**config.mk**
```make
export PLATFORM = ihp-sg13g2
export DESIGN_NAME = uart_xcvr
export DESIGN_NICKNAME = d
export VERILOG_FILES = /design/src/rtl/uart_pkg.sv /design/src/rtl/uart_baud_cnt.sv /design/src/rtl/uart_xcvr.sv
export SDC_FILE = /design/constraint.sdc
export NUM_CORES = 1
export LEC_CHECK = 0
export ABC_AREA = 1
export BUFFER_PORTS_ARGS = -buffer_cell sg13g2_buf_2
export CAP_MARGIN = 20
export CORE_MARGIN = 25
export CORE_UTILIZATION = 34
export DETAILED_ROUTE_END_ITERATION = 8
export PLACE_DENSITY = 0.58
export SYNTH_ARGS = -nofsm -noshare
export SYNTH_HDL_FRONTEND = slang
export SYNTH_HIERARCHICAL = 1
export SYNTH_SLANG_ARGS = --single-unit
```
**constraint.sdc**
```tcl
create_clock -name clk_i -period 1.4 [get_ports clk_i]
set_clock_uncertainty 0.1 [all_clocks]
set_input_delay 0.07 -clock clk_i [delete_from_list [all_inputs] [get_ports clk_i]]
set_output_delay 0.07 -clock clk_i [all_outputs]
set_load 0.02 [all_outputs]
```
**src/rtl/uart_pkg.sv**
```systemverilog
`default_nettype none
// ============================================================================
//  Module      : uart_pkg
//  Description : Shared FSM state encoding and frame-length helper for the
//                uart_xcvr transceiver. UART_PARITY_EN adds one parity bit
//                to every frame.
//  Revision    : 1.0 - initial release
// ============================================================================
package uart_pkg;

  // Common state encoding for the TX and RX sequencers.
  typedef enum logic [2:0] {
    IDLE   = 3'd0,
    START  = 3'd1,
    DATA   = 3'd2,
    PARITY = 3'd3,
    STOP   = 3'd4
  } uart_state_e;

`ifdef UART_PARITY_EN
  localparam int unsigned PARITY_BITS = 1;
`else
  localparam int unsigned PARITY_BITS = 0;
`endif

  // Clock cycles occupied by one complete frame on the line.
  function automatic int unsigned frame_cycles(input int unsigned clks_per_bit,
                                               input int unsigned data_bits,
                                               input int unsigned stop_bits);
    return (1 + data_bits + PARITY_BITS + stop_bits) * clks_per_bit;
  endfunction

endpackage
`default_nettype wire

```
**src/rtl/uart_baud_cnt.sv**
```systemverilog
`default_nettype none
// ============================================================================
//  Module      : uart_baud_cnt
//  Description : Reloadable bit-period down-counter. load_i reloads a full
//                bit period, half_load_i reloads half a period; tick_o is
//                high while the count sits at zero (last cycle of a period).
//  Revision    : 1.0 - initial release
// ============================================================================
module uart_baud_cnt #(
  parameter int unsigned CLKS_PER_BIT = 16
) (
  input  logic clk_i,
  input  logic rst_ni,
  input  logic load_i,
  input  logic half_load_i,
  output logic tick_o
);

  localparam int unsigned c_cnt_w = $clog2(CLKS_PER_BIT);
  localparam logic [c_cnt_w-1:0] c_full = c_cnt_w'(CLKS_PER_BIT - 1);
  localparam logic [c_cnt_w-1:0] c_half = c_cnt_w'(CLKS_PER_BIT / 2 - 1);

  logic [c_cnt_w-1:0] cnt_q, cnt_d;

  // Reload has priority; otherwise count down and rest at zero.
  always_comb begin
    cnt_d = cnt_q;
    if (load_i) begin
      cnt_d = c_full;
    end else if (half_load_i) begin
      cnt_d = c_half;
    end else if (cnt_q != '0) begin
      cnt_d = cnt_q - c_cnt_w'(1);
    end
  end

  // Counter register.
  always_ff @(posedge clk_i or negedge rst_ni) begin
    if (!rst_ni) begin
      cnt_q <= '0;
    end else begin
      cnt_q <= cnt_d;
    end
  end

  assign tick_o = (cnt_q == '0);

endmodule
`default_nettype wire

```
**src/rtl/uart_xcvr.sv**
```systemverilog
`default_nettype none
// ============================================================================
//  Module      : uart_xcvr
//  Description : Full-duplex UART transceiver: ready/valid transmitter and a
//                mid-bit sampling receiver with false-start rejection and
//                frame/parity error reporting.
//                Optional feature macro: UART_PARITY_EN (adds parity bit).
//  Revision    : 1.0 - initial release
// ============================================================================
module uart_xcvr #(
  parameter int unsigned CLKS_PER_BIT = 16,
  parameter int unsigned DATA_BITS    = 8,
  parameter int unsigned STOP_BITS    = 1,
  parameter int unsigned PARITY_ODD   = 0
) (
  input  logic                 clk_i,
  input  logic                 rst_ni,
  input  logic [DATA_BITS-1:0] tx_data_i,
  input  logic                 tx_valid_i,
  output logic                 tx_ready_o,
  output logic                 txd_o,
  output logic                 baud_tick_o,
  input  logic                 rxd_i,
  output logic [DATA_BITS-1:0] rx_data_o,
  output logic                 rx_valid_o,
  output logic                 rx_frame_err_o,
  output logic                 rx_parity_err_o
);

  import uart_pkg::*;

  localparam logic [3:0] c_last_data = 4'(DATA_BITS - 1);
  localparam logic [3:0] c_last_stop = 4'(STOP_BITS - 1);

`ifdef UART_PARITY_EN
  // Parity bit that accompanies a payload word.
  function automatic logic parity_of(input logic [DATA_BITS-1:0] d);
    return (^d) ^ (PARITY_ODD != 0);
  endfunction
`endif

  // --------------------------------------------------------------------------
  // Transmitter
  // --------------------------------------------------------------------------
  uart_state_e          tx_state_q, tx_state_d;
  logic [DATA_BITS-1:0] tx_shift_q, tx_shift_d;
  logic [3:0]           tx_bit_q, tx_bit_d;
  logic                 txd_q, txd_d;
  logic                 baud_tick_q;
  logic                 w_tx_load, w_tx_tick, w_tx_last, w_tx_accept;
`ifdef UART_PARITY_EN
  logic                 tx_par_q, tx_par_d;
`endif

  uart_baud_cnt #(.CLKS_PER_BIT(CLKS_PER_BIT)) u_tx_baud (
    .clk_i       (clk_i),
    .rst_ni      (rst_ni),
    .load_i      (w_tx_load),
    .half_load_i (1'b0),
    .tick_o      (w_tx_tick)
  );

  // Ready in IDLE and in the final cycle of the last stop bit, so a waiting
  // word follows the previous frame with no idle gap.
  assign w_tx_last   = (tx_state_q == STOP) && w_tx_tick && (tx_bit_q == c_last_stop);
  assign tx_ready_o  = (tx_state_q == IDLE) || w_tx_last;
  assign w_tx_accept = tx_valid_i && tx_ready_o;

  // TX next-state, shift and line-level logic.
  always_comb begin
    tx_state_d = tx_state_q;
    tx_shift_d = tx_shift_q;
    tx_bit_d   = tx_bit_q;
    w_tx_load  = 1'b0;
`ifdef UART_PARITY_EN
    tx_par_d   = tx_par_q;
`endif
    case (tx_state_q)
      IDLE: ;
      START: begin
        if (w_tx_tick) begin
          tx_state_d = DATA;
          tx_bit_d   = '0;
          w_tx_load  = 1'b1;
        end
      end
      DATA: begin
        if (w_tx_tick) begin
          tx_shift_d = tx_shift_q >> 1;
          w_tx_load  = 1'b1;
          if (tx_bit_q == c_last_data) begin
            tx_bit_d = '0;
`ifdef UART_PARITY_EN
            tx_state_d = PARITY;
`else
            tx_state_d = STOP;
`endif
          end else begin
            tx_bit_d = tx_bit_q + 4'd1;
          end
        end
      end
`ifdef UART_PARITY_EN
      PARITY: begin
        if (w_tx_tick) begin
          tx_state_d = STOP;
          tx_bit_d   = '0;
          w_tx_load  = 1'b1;
        end
      end
`endif
      STOP: begin
        if (w_tx_tick) begin
          if (tx_bit_q == c_last_stop) begin
            tx_state_d = IDLE;
          end else begin
            tx_bit_d  = tx_bit_q + 4'd1;
            w_tx_load = 1'b1;
          end
        end
      end
      default: tx_state_d = IDLE;
    endcase

    // An accepted word overrides the return to IDLE.
    if (w_tx_accept) begin
      tx_state_d = START;
      tx_shift_d = tx_data_i;
      w_tx_load  = 1'b1;
`ifdef UART_PARITY_EN
      tx_par_d   = parity_of(tx_data_i);
`endif
    end

    // Line level is derived from the upcoming state so txd is registered.
    case (tx_state_d)
      START:   txd_d = 1'b0;
      DATA:    txd_d = tx_shift_d[0];
`ifdef UART_PARITY_EN
      PARITY:  txd_d = tx_par_d;
`endif
      default: txd_d = 1'b1;
    endcase
  end

  // TX state register; reset forces the line idle immediately.
  always_ff @(posedge clk_i or negedge rst_ni) begin
    if (!rst_ni) begin
      tx_state_q  <= IDLE;
      tx_shift_q  <= '0;
      tx_bit_q    <= '0;
      txd_q       <= 1'b1;
      baud_tick_q <= 1'b0;
`ifdef UART_PARITY_EN
      tx_par_q    <= 1'b0;
`endif
    end else begin
      tx_state_q  <= tx_state_d;
      tx_shift_q  <= tx_shift_d;
      tx_bit_q    <= tx_bit_d;
      txd_q       <= txd_d;
      baud_tick_q <= w_tx_load;
`ifdef UART_PARITY_EN
      tx_par_q    <= tx_par_d;
`endif
    end
  end

  assign txd_o       = txd_q;
  assign baud_tick_o = baud_tick_q;

  // --------------------------------------------------------------------------
  // Receiver
  // --------------------------------------------------------------------------
  logic                 rx_s1_q, rx_s2_q, rx_s3_q;
  uart_state_e          rx_state_q, rx_state_d;
  logic [DATA_BITS-1:0] rx_shift_q, rx_shift_d;
  logic [3:0]           rx_bit_q, rx_bit_d;
  logic [DATA_BITS-1:0] rx_data_q, rx_data_d;
  logic                 rx_valid_q, rx_valid_d;
  logic                 rx_ferr_q, rx_ferr_d;
  logic                 w_rx_load, w_rx_half, w_rx_tick, w_rx_fall;
`ifdef UART_PARITY_EN
  logic                 rx_par_q, rx_par_d;
  logic                 rx_perr_q, rx_perr_d;
`endif

  uart_baud_cnt #(.CLKS_PER_BIT(CLKS_PER_BIT)) u_rx_baud (
    .clk_i       (clk_i),
    .rst_ni      (rst_ni),
    .load_i      (w_rx_load),
    .half_load_i (w_rx_half),
    .tick_o      (w_rx_tick)
  );

  // Falling edge on the synchronized line; a line held low never re-arms.
  assign w_rx_fall = rx_s3_q && !rx_s2_q;

  // RX next-state, sampling and completion logic.
  always_comb begin
    rx_state_d = rx_state_q;
    rx_shift_d = rx_shift_q;
    rx_bit_d   = rx_bit_q;
    rx_data_d  = rx_data_q;
    rx_valid_d = 1'b0;
    rx_ferr_d  = 1'b0;
    w_rx_load  = 1'b0;
    w_rx_half  = 1'b0;
`ifdef UART_PARITY_EN
    rx_par_d   = rx_par_q;
    rx_perr_d  = 1'b0;
`endif
    case (rx_state_q)
      IDLE: begin
        if (w_rx_fall) begin
          rx_state_d = START;
          w_rx_half  = 1'b1;
        end
      end
      START: begin
        if (w_rx_tick) begin
          if (rx_s2_q) begin
            rx_state_d = IDLE;          // glitch: line high again mid-start
          end else begin
            rx_state_d = DATA;
            rx_bit_d   = '0;
            w_rx_load  = 1'b1;
          end
        end
      end
      DATA: begin
        if (w_rx_tick) begin
          rx_shift_d = {rx_s2_q, rx_shift_q[DATA_BITS-1:1]};
          w_rx_load  = 1'b1;
          if (rx_bit_q == c_last_data) begin
            rx_bit_d = '0;
`ifdef UART_PARITY_EN
            rx_state_d = PARITY;
`else
            rx_state_d = STOP;
`endif
          end else begin
            rx_bit_d = rx_bit_q + 4'd1;
          end
        end
      end
`ifdef UART_PARITY_EN
      PARITY: begin
        if (w_rx_tick) begin
          rx_par_d   = rx_s2_q;
          rx_state_d = STOP;
          w_rx_load  = 1'b1;
        end
      end
`endif
      STOP: begin
        // Only the first stop bit is checked; extra stop bits look idle.
        if (w_rx_tick) begin
          rx_state_d = IDLE;
          rx_data_d  = rx_shift_q;
          rx_valid_d = 1'b1;
          rx_ferr_d  = !rx_s2_q;
`ifdef UART_PARITY_EN
          rx_perr_d  = (rx_par_q != parity_of(rx_shift_q));
`endif
        end
      end
      default: rx_state_d = IDLE;
    endcase
  end

  // RX synchronizer, state and output registers.
  always_ff @(posedge clk_i or negedge rst_ni) begin
    if (!rst_ni) begin
      rx_s1_q    <= 1'b1;
      rx_s2_q    <= 1'b1;
      rx_s3_q    <= 1'b1;
      rx_state_q <= IDLE;
      rx_shift_q <= '0;
      rx_bit_q   <= '0;
      rx_data_q  <= '0;
      rx_valid_q <= 1'b0;
      rx_ferr_q  <= 1'b0;
`ifdef UART_PARITY_EN
      rx_par_q   <= 1'b0;
      rx_perr_q  <= 1'b0;
`endif
    end else begin
      rx_s1_q    <= rxd_i;
      rx_s2_q    <= rx_s1_q;
      rx_s3_q    <= rx_s2_q;
      rx_state_q <= rx_state_d;
      rx_shift_q <= rx_shift_d;
      rx_bit_q   <= rx_bit_d;
      rx_data_q  <= rx_data_d;
      rx_valid_q <= rx_valid_d;
      rx_ferr_q  <= rx_ferr_d;
`ifdef UART_PARITY_EN
      rx_par_q   <= rx_par_d;
      rx_perr_q  <= rx_perr_d;
`endif
    end
  end

  assign rx_data_o      = rx_data_q;
  assign rx_valid_o     = rx_valid_q;
  assign rx_frame_err_o = rx_ferr_q;
`ifdef UART_PARITY_EN
  assign rx_parity_err_o = rx_perr_q;
`else
  assign rx_parity_err_o = 1'b0;
`endif

endmodule
`default_nettype wire

```
# Word level (Yosys, flattened, before mapping)
# Cells that the tools add are included.
dict set report word_totals {
  regBits 53
  elab_cells 115
}
dict set report classes {
  addsub 4
  eq_ne 20
  muxes 48
  reduce_logical 26
}
# op n
set op_table {}
lappend op_table {{$mux W4} 14}
lappend op_table {{$mux W3} 11}
lappend op_table {{$mux W8} 3}
lappend op_table {{$pmux W3 S4} 2}
lappend op_table {{$ne A2 B2 Y1 const B} 7}
lappend op_table {{$logic_not A4 Y1} 3}
lappend op_table {{$mux W1} 12}
lappend op_table {{$pmux W4 S3} 1}
lappend op_table {{$reduce_and A5 Y1} 2}
lappend op_table {{$eq A3 B1 Y1 const B} 3}
lappend op_table {{$eq A3 B2 Y1 const B} 3}
lappend op_table {{$add A4 B1 Y4 const B} 2}
lappend op_table {{$eq A4 B3 Y1 const B} 2}
lappend op_table {{$pmux W4 S2} 1}
lappend op_table {{$reduce_bool A2 Y1} 4}
lappend op_table {{$reduce_bool A4 Y1} 2}
lappend op_table {{$sub A4 B1 Y4 const B} 2}
lappend op_table {{$eq A3 B3 Y1 const B} 2}
lappend op_table {{$logic_not A3 Y1} 2}
lappend op_table {{$ne A2 B1 Y1 const B} 3}
lappend op_table {{$pmux W1 S2} 3}
lappend op_table {{$reduce_and A2 Y1} 3}
lappend op_table {{$reduce_bool A3 Y1} 2}
lappend op_table {{$logic_and A1 B1 Y1} 4}
lappend op_table {{other kinds (5)} 5}

# Logic depth before layout (Yosys ltp)
# Gate-level depths: netlist of run 1.
dict set report logic_depth {
  depth_word 8
  depth_mapped 10
}

# Cells and area by module
# Netlist of run 1, hierarchy kept.
# module instances cells_each area_each_um2
set by_module_without_submodules {}
lappend by_module_without_submodules {uart_xcvr 1 224 3676.0}
lappend by_module_without_submodules {uart_baud_cnt 2 24 348.4}

# Worst setup path before layout of run 1
# No wires, ideal clock.
dict set report synth_path {
  kind {register -> register}
  startpoint {reg u_tx_baud.cnt_q[2]}
  endpoint {reg u_tx_baud.cnt_q[1]}
  setup_ps 127
  arrival_time_ps 937
  required_time_ps 1173
  slack_ps 236
  path_stages_with_launch 11
  synth_period_minus_slack_ps 1164
  cell_sequence {dfrbpq_1 inv_1 nand3_1 inv_1 nand3_1 nand2_1 nand3_1 buf_4 nand3_1 nor2_1 nand3_1}
}
dict set report synth_via {
  elab_chain_len 7
  word_cells_on_any_way 12
  cone_classes {5 x mux; 7 x reduce/logical}
}
# element line
set synth_lines {}
lappend synth_lines {{from (decl)} uart_baud_cnt.sv:23} ;# logic [c_cnt_w-1:0] cnt_q, cnt_d;
lappend synth_lines {{from (signal assigned)} uart_baud_cnt.sv:42} ;# cnt_q <= cnt_d;
lappend synth_lines {{$logic_not A4 Y1 *} uart_baud_cnt.sv:46} ;# assign tick_o = (cnt_q == '0);
lappend synth_lines {{net w_tx_tick} uart_xcvr.sv:50} ;# logic w_tx_load, w_tx_tick, w_tx_last, w_tx_accept;
lappend synth_lines {{parallel branches: the longest is 4 deep, another holds $pmux W1 S2} n/a}
lappend synth_lines {{$mux W1 *} uart_xcvr.sv:126} ;# if (w_tx_accept) begin
lappend synth_lines {{net w_tx_load} uart_xcvr.sv:50}
lappend synth_lines {{$mux W4 / $reduce_bool A2 Y1 (equally long branches)} n/a}
# Mark *: on every way through the listed nets, which the timed path passes.
# A chain may end at the register's enable or synchronous reset.

# Worst setup path in the final report of run 1
dict set report layout_path {
  startpoint {reg u_tx_baud.cnt_q[0]}
  endpoint {reg txd_q (netlist: txd_o)}
}
dict set report layout_via {
  elab_chain_len 8
  word_cells_on_any_way 16
  cone_classes {2 x eq/ne; 9 x mux; 5 x reduce/logical}
}
# element line
set layout_lines {}
lappend layout_lines {{$logic_not A4 Y1 *} uart_baud_cnt.sv:46}
lappend layout_lines {{net w_tx_tick} uart_xcvr.sv:50}
lappend layout_lines {{parallel branches: the longest is 6 deep, another holds $pmux W3 S4} n/a}
lappend layout_lines {{$pmux W1 S2 *} uart_xcvr.sv:136} ;# case (tx_state_d)
lappend layout_lines {{to (signal assigned)} uart_xcvr.sv:161} ;# txd_q <= txd_d;
lappend layout_lines {{to (decl)} uart_xcvr.sv:48} ;# logic txd_q, txd_d;
# Mark *: on every way through the listed nets, which the timed path passes. The select of a mux whose other input is x is not followed.

==> metrics.yaml, run 1 <==
outcome:
  run_status: "finished clean"
synth:
  seq_area_frac_synth_pct: 59.4
  avgSynthCellArea_um2: 16.1
  synth.top_cell.area_share_pct: 59.4
  synth_most_common_cell: "nand2_1"
  ys_top_cells_by_count: "nand2_1 (63), dfrbpq_1 (53), inv_1 (40)"
  synth-seq-cells: 53
  netlist_instances: 272
  synthTopCellsByArea: "dfrbpq_1 (59%), nand2_1 (10%), nand3_1 (6.6%)"
  ys_warn_count: 5
  yosys.area.top_type: "dfrbpq_1"
  ys_types: 25
  netlist_area_um2: 4370
  synth_flop_cell: "dfrbpq_1"
clocking:
  cts_tree: "built"
  clock_latency_ns: 0.23
  htreeDepth: 3
  cts_buffers: 9
  clk_pin_slew_ns: 0.05
  clockBufferDepth: 2
  cts_sinks: 53
  root_buffer: "buf_4"
job:
  drv_cap: 0
worst_setup_path:
  required_ns: 1.42
  startpoint: "u_tx_baud/cnt_q[0]"
  r2r-end: "txd_o"
  cp_data_arrival_time_ns: 1.31
  cp-end-kind: "flip-flop"
  regToRegStartpoint: "u_tx_baud/cnt_q[0]"
  r2r_slack_ns: 0.12
  start_kind: "flip-flop"
  r2r.worst_path.cells: 10
  cp_max_fo: 8
  critPathCapture: "txd_o"
  path_class: "reg -> reg"
pwr:
  total_power_mw: 3.76
  ir_worst_vdd_mv: 5.38
  pwr_density_cell_nw_per_um2: 743
  leakagePower_nw: 478
timing:
  drv_fanout: 0
  worstMarginPinSlew_ns: 0.226
  finalHoldViolations: 0
  fin_crit_ns: 1.28
  maxSlewViolCount: 0
  finalSetupViolCount: 0
  setup_tns_ns: 0
  rsz0062_at_grt: "no"
  max_slew_margin_pct: 91.0
  max_clock_freq_ghz: 0.779
  finalCritPeriodShare_pct: 91.8
placement:
  gp_congestion: 0.501
  portBuffers: 24
  hpwl_um: 4930
  placedCellCount: 312
grt:
  antenna_found_initial: 0
  grt_max_degree: 9
  grt_pass1_wl_um: 10800
  grt_overflow_total: 0
  grt_pass1_vias: 1918
  grt_usage_pct: 3.56
drt:
  route.metal4.wl_um: 28
  wl_per_cell_um: 19.2
  dr.pass1.iters: 4
  drcViolationCount: 0
  drt_iter0_drc: 75
  vias: 1850
  metal2_length_um: 3430
  antenna_left: 0
  metal3_length_um: 3030
  routed_wl_um: 6480
  via_per_inst: 5.47
floorplanning:
  die_h_um: 163
  die_x_um: 163
  die-area_um2: 26700
  num_rows: 29
  start_util_pct: 35.4
  ios: 26
  core_area_um2: 12400
  num_tap_cells: 0
final_layout:
  drive_gt1_share_pct: 16.3
  diodes: 0
  syn_to_final_growth_pct: 15.6
  final_cells: 338
  nets: 349
worst_hold_path:
  hp-class: "reg -> reg"
-- per-stage QoR --
step                util (%)  instance area, um2  hold slack [ns]  setup WS (ns)
finish                  40.9                5050            0.108          0.115
global route            40.9                5050            0.127        0.00460
CTS                     40.6                5020            0.117         0.0398
detailed placement      38.0                4700           0.0853         0.0540
global placement        38.0                4700           0.0846          0.131
floorplan                  -                4390           0.0208          0.236
-- report_power, final --
group | switching [mW] | internal, mW
clock | 0.317 | 0.243
sequential | 0.128 | 2.45
combinational | 0.370 | 0.244
-- cells in the final DEF, fill, tap and decap left out, drive strengths merged --
cell         Yosys  final
o21ai           32     32
mux2             1      1
a21oi            7      7
nand3b           1      1
dfrbpq          53     53
buf              5     55
tielo            1      3
nor2b            1      1
dlygate4sd3      0     11
xnor2            1      1
nand4            1      1
nor3             6      6
nand2b           4      4
nor2            16     16
nand2           68     68
inv             42     45
nand3           32     32
and2             1      1
-- worst min-delay path by stage --
| stage | start | end | slack (ns) | depth (start not counted) |
|---|---|---|---|---|
| floorplan | rxd_i | rx_s1_q | 0.02 | 1 |
| global placement | rxd_i | rx_s1_q | 0.08 | 2 |
| detailed placement | rxd_i | rx_s1_q | 0.09 | 2 |
| CTS | rx_s1_q | rx_s2_q | 0.12 | 0 |
| global route | rx_s1_q | rx_s2_q | 0.13 | 0 |
| finish | rx_s1_q | rx_s2_q | 0.11 | 0 |
-- cell families (layout without fill, tap and decap cells) --
logic type / Yosys count / after routing / synth area share, %
buffers and inverters: 47 / 111 / 6.51
multiplexers: 1 / 1 / 0.415
AO/OA/AOI/OAI: 39 / 39 / 8.34
flip-flops: 53 / 53 / 59.4
other: 1 / 3 / 0.166
AND/OR/NAND/NOR: 130 / 130 / 24.9
XOR/XNOR: 1 / 1 / 0.332
-- sequential cells by signal, indices dropped and copies added (netlist names) --
| register | count |
|---|---|
| txd_o | 1 |
| u_tx_baud/cnt_q | 4 |
| baud_tick_o | 1 |
| rx_valid_o | 1 |
| rx_s2_q | 1 |
| rx_shift_q | 8 |
| tx_shift_q | 8 |
| rx_frame_err_o | 1 |
| tx_state_q | 3 |
| rx_s1_q | 1 |
| rx_state_q | 3 |
| u_rx_baud/cnt_q | 4 |
| rx_bit_q | 4 |
| rx_data_o | 8 |
| rx_s3_q | 1 |
| tx_bit_q | 4 |
-- layer usage --
metal	global-route usage, %	part of all wire, %
Metal5	0	0
Metal2	8.48	53
Metal4	0	0.43
Metal3	6.01	47
-- critical path, cell delays in order (launching register included) --
cell and delay [ns]:
dfrbpq_1 0.20, nor2_2 0.09, nand3_1 0.10, inv_1 0.06
nand3_1 0.10, nand2_2 0.06, nand3_1 0.15, buf_2 0.15
nand2_1 0.06, nand3_1 0.07, nand2_1 0.04
-- final cells by class --
type,count,area (um2)
fill,774,7310
sequential,53,2600
multi-input combinational,171,1490
timing repair buffer,57,561
inverter,42,238
clock buffer,9,131
tie,3,21.8
clock inverter,3,16.3
-- repair_timing --
item,4_1_cts,5_1_grt
endpoints found under the hold margin,11,0
hold buffers,11,0
setup buffers,0,3
endpoints found under the setup margin,0,13
gates resized for setup,0,4
Note: power is estimated with default switching activity, not from simulation.
==> inputs of run 2 (changes only) <==
Settings changed: CORE_MARGIN 25 to 17, GPL_TIMING_DRIVEN from default to 0.
==> metrics.yaml, run 2 (synthesized netlist as in run 1, its figures left out) <==
worst_setup_path:
  path_class: "reg -> reg"
  cp_data_arrival_time_ns: 1.36  # +0.05 ns
  start_kind: "flip-flop"
  r2r.worst_path.cells: 11  # +1
  slowest_stage: "dfrbpq_2"
  crit_chain: "nor2_2 -> nand3_1 -> inv_2 -> nand3_1 -> nand2_2 -> nand3_1 -> buf_4 -> buf_8 -> nand3_1 -> buf_2 -> nand2b_1"
  cpMostUsedCell: "nand3_1"
  slowest_delay_ns: 0.20  # about the same
  required_ns: 1.42  # about the same
  cp-end-kind: "flip-flop"
  cp_max_fo: 3  # -5
clocking:
  cts_tree: "built"
  clockBufferDepth: 2  # unchanged
  cts_buffers: 9  # unchanged
  clk_pin_slew_ns: 0.05  # about the same
  htreeDepth: 3  # unchanged
  clock_latency_ns: 0.23  # about the same
  cts_sinks: 53  # unchanged
  root_buffer: "buf_4"
final_layout:
  fin_area_um2: 5220  # +3.3%
  fin_util_pct: 42.2  # +1.4 points
  diodes: 0  # unchanged
  final_cell_mix: "nand2_1 (60), dfrbpq_1 (51), inv_1 (40)"
  nets: 365  # +4.6%
  seqCellArea_um2: 2600  # +0.14%
  drive_gt1_share_pct: 18.9  # +2.7 points
  syn_to_final_growth_pct: 19.4
  fillers: 780  # +0.78%
  multi_input_area_um2: 1500  # +0.49%
  layout_commonest_cell: "nand2_1"
grt:
  grt_max_degree: 9  # unchanged
  grt_pass1_wl_um: 11400  # +5.5%
  antenna_found_initial: 0  # unchanged
  grt_usage_pct: 4.57  # +1.0 points
  grt_overflow_total: 0  # unchanged
  grt_pass1_vias: 1994  # +4.0%
worst_hold_path:
  hp-class: "reg -> reg"
  whs_path_depth: 0  # unchanged
placement:
  place_ws_ns: -0.169  # -0.223 ns
  hpwl_um: 4930  # +0.11%
  dpl_cell_area_um2: 4700  # about the same
  gp_congestion: 0.495  # -1.1%
  portBuffers: 24  # unchanged
drt:
  route.metal4.wl_um: 19  # -32%
  via_per_inst: 5.45  # -0.44%
  routed_wl_um: 6820  # +5.1%
  metal2_length_um: 3700  # +8.0%
  dr.pass1.iters: 4  # unchanged
  wl_per_cell_um: 19.3  # +0.35%
  metal3_length_um: 3090  # +2.2%
  vias: 1929  # +4.3%
  antenna_left: 0  # unchanged
  drcViolationCount: 0  # unchanged
  drt_iter0_drc: 91  # +21%
timing:
  max_clock_freq_ghz: 0.744  # -4.4%
  finalSetupViolCount: 0  # unchanged
  finalCritPeriodShare_pct: 96.0  # +4.2 points
  max_slew_margin_pct: 90.3  # -0.69 points
  setup_ws_ns: 0.0566  # -0.0589 ns
  fin_crit_ns: 1.34  # +0.0589 ns
  drv_fanout: 0  # unchanged
  worstMarginPinSlew_ns: 0.244  # +0.0174 ns
  finalHoldViolations: 0  # unchanged
  rsz0062_at_grt: "yes"
  maxSlewViolCount: 0  # unchanged
floorplanning:
  die_x_um: 147  # -9.8%
  core_area_um2: 12400  # unchanged
  die-area_um2: 21700  # -19%
  num_tap_cells: 0  # unchanged
  ios: 26  # unchanged
  die_h_um: 147  # -9.8%
  num_rows: 29  # unchanged
  start_util_pct: 35.4  # unchanged
outcome:
  run_status: "finished clean"
pwr:
  ir_worst_vdd_mv: 8.01  # +49%
  pwr_density_cell_nw_per_um2: 726  # -2.3%
  leakagePower_nw: 468  # -2.1%
job:
  drv_cap: 0  # unchanged
-- run 2: changes by cell type in the layout (fill, tap and decap cells not counted), sizes merged --
| cell | before | now |
|---|---|---|
| buf | 55 | 72 |
| dlygate4sd3 | 11 | 10 |
-- run 2: power by group --
part	internal [mW]	switching [mW]	total, mW
Sequential	2.46	0.130	2.59
Combinational	0.262	0.388	0.650
Clock	0.243	0.312	0.556
Total	2.96	0.830	3.79
-- run 2: metrics by stage --
stage	TNS, ns	cells	hold slack [ns]	power, mW
finish	0	354	0.107	3.79
global route	-0.237	354	0.119	3.99
CTS	0	347	0.114	3.79
detailed placement	-0.667	311	0.0820	3.21
global placement	-0.00619	298	0.0793	3.18
floorplan	0	274	0.0208	3.03
-- run 2: cell type report --
| type | instances | share of cell area [%] |
|---|---|---|
| sequential | 53 | 49.8 |
| tie | 3 | 0.417 |
| inverter | 42 | 4.69 |
| timing repair buffer | 68 | 12.6 |
| buffer | 5 | 0.938 |
| clock inverter | 3 | 0.313 |
| multi-input combinational | 171 | 28.7 |
| clock buffer | 9 | 2.50 |
-- run 2: worst max-delay path, delay by kind of cell (launching register included) --
family	cells	cell delay (ns)
AND/OR/NAND/NOR	7	0.59
buffers and inverters	4	0.32
flip-flops	1	0.20
-- run 2: metal layers --
metal / share of wire, % / up-vias / global-route usage (%)
Metal4: 0.28 / 0 / 0
Metal2: 54 / 851 / 10.6
Metal3: 45 / 5 / 7.94
Metal5: 0 / - / 0
Metal1: - / 1073 / -
-- run 2: path summary, 6_finish.rpt --
| check | to | from | slack, ns |
|---|---|---|---|
| max reg2reg | u_tx_baud/cnt_q[3] | u_tx_baud/cnt_q[1] | 0.06 |
| min reg2reg | rx_s2_q | rx_s1_q | 0.11 |
| min | rx_s2_q | rx_s1_q | 0.11 |
| max | u_tx_baud/cnt_q[3] | u_tx_baud/cnt_q[1] | 0.06 |
| max in group asynchronous | rx_state_q[1] | rst_ni | 0.48 |
| min in group asynchronous | u_rx_baud/cnt_q[3] | rst_ni | 0.16 |
-- run 2: repair_timing --
action,CTS,global route
setup buffers,14,11
endpoints found under the hold margin,9,0
endpoints found under the setup margin,12,31
pin swaps,2,7
hold buffers,10,0
gates resized for setup,5,11
==> inputs of run 3 (changes only) <==
Settings changed: CORE_ASPECT_RATIO from default to 2.
Clock period 1.4 ns to 1.6 ns, I/O delays scaled along.
==> metrics.yaml, run 3 (synthesized netlist as in run 1, its figures left out) <==
grt:
  metal3_usage_pct: 6.88  # -1.1 points
  grt_util_metal2_pct: 13.1  # +2.5 points
  grt_usage_pct: 4.86  # +0.30 points
  use_metal4_pct: 0.105  # +0.11 points
  grt_pass1_vias: 1966  # -1.4%
  busiest_layer: "Metal2"
  antenna_found_initial: 0  # unchanged
  grt_pass1_wl_um: 11800  # +3.8%
  grt_max_degree: 9  # unchanged
  grt_overflow_total: 0  # unchanged
pwr:
  pwr_density_cell_nw_per_um2: 693  # -4.5%
  leakagePower_nw: 474  # +1.3%
  ir_worst_vdd_mv: 3.88  # -52%
drt:
  via_per_inst: 5.55  # +1.8%
  drcViolationCount: 0  # unchanged
  routed_wl_um: 6940  # +1.8%
  antenna_left: 0  # unchanged
  wl_per_cell_um: 20.7  # +7.5%
  vias: 1859  # -3.6%
  drt_iter0_drc: 91  # unchanged
  dr.pass1.iters: 4  # unchanged
timing:
  finalHoldViolations: 0  # unchanged
  maxSlewViolCount: 0  # unchanged
  fin_crit_ns: 1.43  # +0.0857 ns
  worstMarginPinSlew_ns: 0.242  # -0.00120 ns
  rsz0062_at_grt: "no"
  setup_ws_ns: 0.171  # +0.114 ns
  finalSetupViolCount: 0  # unchanged
  max_clock_freq_ghz: 0.700  # -6.0%
  finalCritPeriodShare_pct: 89.3  # -6.6 points
  max_slew_margin_pct: 90.3  # about the same
  drv_fanout: 0  # unchanged
floorplanning:
  start_util_pct: 35.4  # +0.047 points
  num_tap_cells: 0  # unchanged
  die_h_um: 194  # +32%
  die-area_um2: 22200  # +2.2%
  core_area_um2: 12300  # -0.13%
  ios: 26  # unchanged
  die_x_um: 114  # -23%
  num_rows: 41  # +41%
final_layout:
  fin_util_pct: 41.4  # -0.84 points
  layout_commonest_cell: "nand2_1"
  diodes: 0  # unchanged
  nets: 346  # -5.2%
  final_cell_mix: "nand2_1 (62), dfrbpq_1 (53), inv_1 (42)"
  drive_gt1_share_pct: 17.3  # -1.6 points
  syn_to_final_growth_pct: 16.9
worst_hold_path:
  whs_path_depth: 3  # +3
  hp-class: "in -> reg"
  holdCritStartpoint: "tx_valid_i"
worst_setup_path:
  regToRegStartpoint: "u_tx_baud/cnt_q[0]"
  required_ns: 1.56  # +0.14 ns
  crit_chain: "nor2_2 -> nand3_1 -> inv_2 -> buf_1 -> nand2_1 -> buf_2 -> buf_1 -> o21ai_1 -> nand2_1 -> nand3_1 -> nand2_1"
  cpMostUsedCell: "nand2_1"
  slowest_delay_ns: 0.20  # about the same
  cp_max_fo: 8  # +5
  startpoint: "u_tx_baud/cnt_q[0]"
  slowest_stage: "dfrbpq_1"
  path_class: "reg -> reg"
  cp_data_arrival_time_ns: 1.39  # +0.03 ns
  start_kind: "flip-flop"
  cp-end-kind: "flip-flop"
  r2r.worst_path.cells: 11  # unchanged
outcome:
  run_status: "finished clean"
clocking:
  cts_tree: "built"
  clockBufferDepth: 2  # unchanged
  clk_pin_slew_ns: 0.03  # -0.02 ns
  root_buffer: "buf_8"
  cts_sinks: 53  # unchanged
  htreeDepth: 3  # unchanged
  cts_buffers: 9  # unchanged
  clock_latency_ns: 0.18  # -0.05 ns
placement:
  hpwl_um: 5310  # +7.6%
  place_ws_ns: -0.0292  # +0.140 ns
  gp_congestion: 0.481  # -2.8%
  portBuffers: 24  # unchanged
job:
  drv_cap: 0  # unchanged
## run 3: where the power goes
| part | total (mW) | internal, mW | switching [mW] |
|---|---|---|---|
| Combinational | 0.540 | 0.209 | 0.331 |
| Sequential | 2.27 | 2.16 | 0.115 |
| Clock | 0.734 | 0.419 | 0.314 |
## run 3: metrics by stage
stage / instances / total power [mW] / instance area [um2] / hold slack (ns) / TNS, ns
floorplan: 274 / 2.65 / 4390 / 0.0308 / 0
global placement: 298 / 2.79 / 4600 / 0.0877 / 0
detailed placement: 310 / 2.82 / 4690 / 0.0845 / -0.0422
CTS: 332 / 3.57 / 5070 / 0.00387 / 0
global route: 335 / 3.73 / 5110 / 0.00789 / 0
finish: 335 / 3.54 / 5110 / 0.00827 / 0
## run 3: final cells by class
class / instances / area [um2]
inverters: 42 / 238
repair buffers: 49 / 490
tie cells: 3 / 21.8
flip-flops and latches: 53 / 2600
clock inverters: 3 / 16.3
multi-input cells: 171 / 1490
fillers: 786 / 7240
plain buffers: 5 / 49.0
clock buffers: 9 / 212
## run 3: per-layer routing
metal,up-vias,routed length [um]
Metal2,796,4120
Metal3,29,2620
Metal4,0,196
Metal1,1034,-
Metal5,-,0
## run 3: path summary, 6_finish.rpt
check | to | slack (ns)
max reg2reg | txd_o | 0.17
max in group asynchronous | rx_shift_q[0] | 0.63
min | tx_shift_q[0] | 0.008
min reg2reg | rx_s2_q | 0.09
max | txd_o | 0.17
min in group asynchronous | rx_shift_q[7] | 0.17
## run 3: timing repair
action | 4_1_cts | 5_1_grt
endpoints found under the setup margin | 2 | 12
hold buffers | 9 | 0
pin swaps | 1 | 3
cloned | 0 | 0
endpoints found under the hold margin | 9 | 0
gates resized for setup | 0 | 5
setup buffers | 1 | 3
## run 3: critical path, delay by kind of cell (launching register included)
family                 cells  cell delay [ns]
flip-flops                 1             0.20
AND/OR/NAND/NOR            6             0.48
AO/OA/AOI/OAI              1             0.12
buffers and inverters      4             0.42
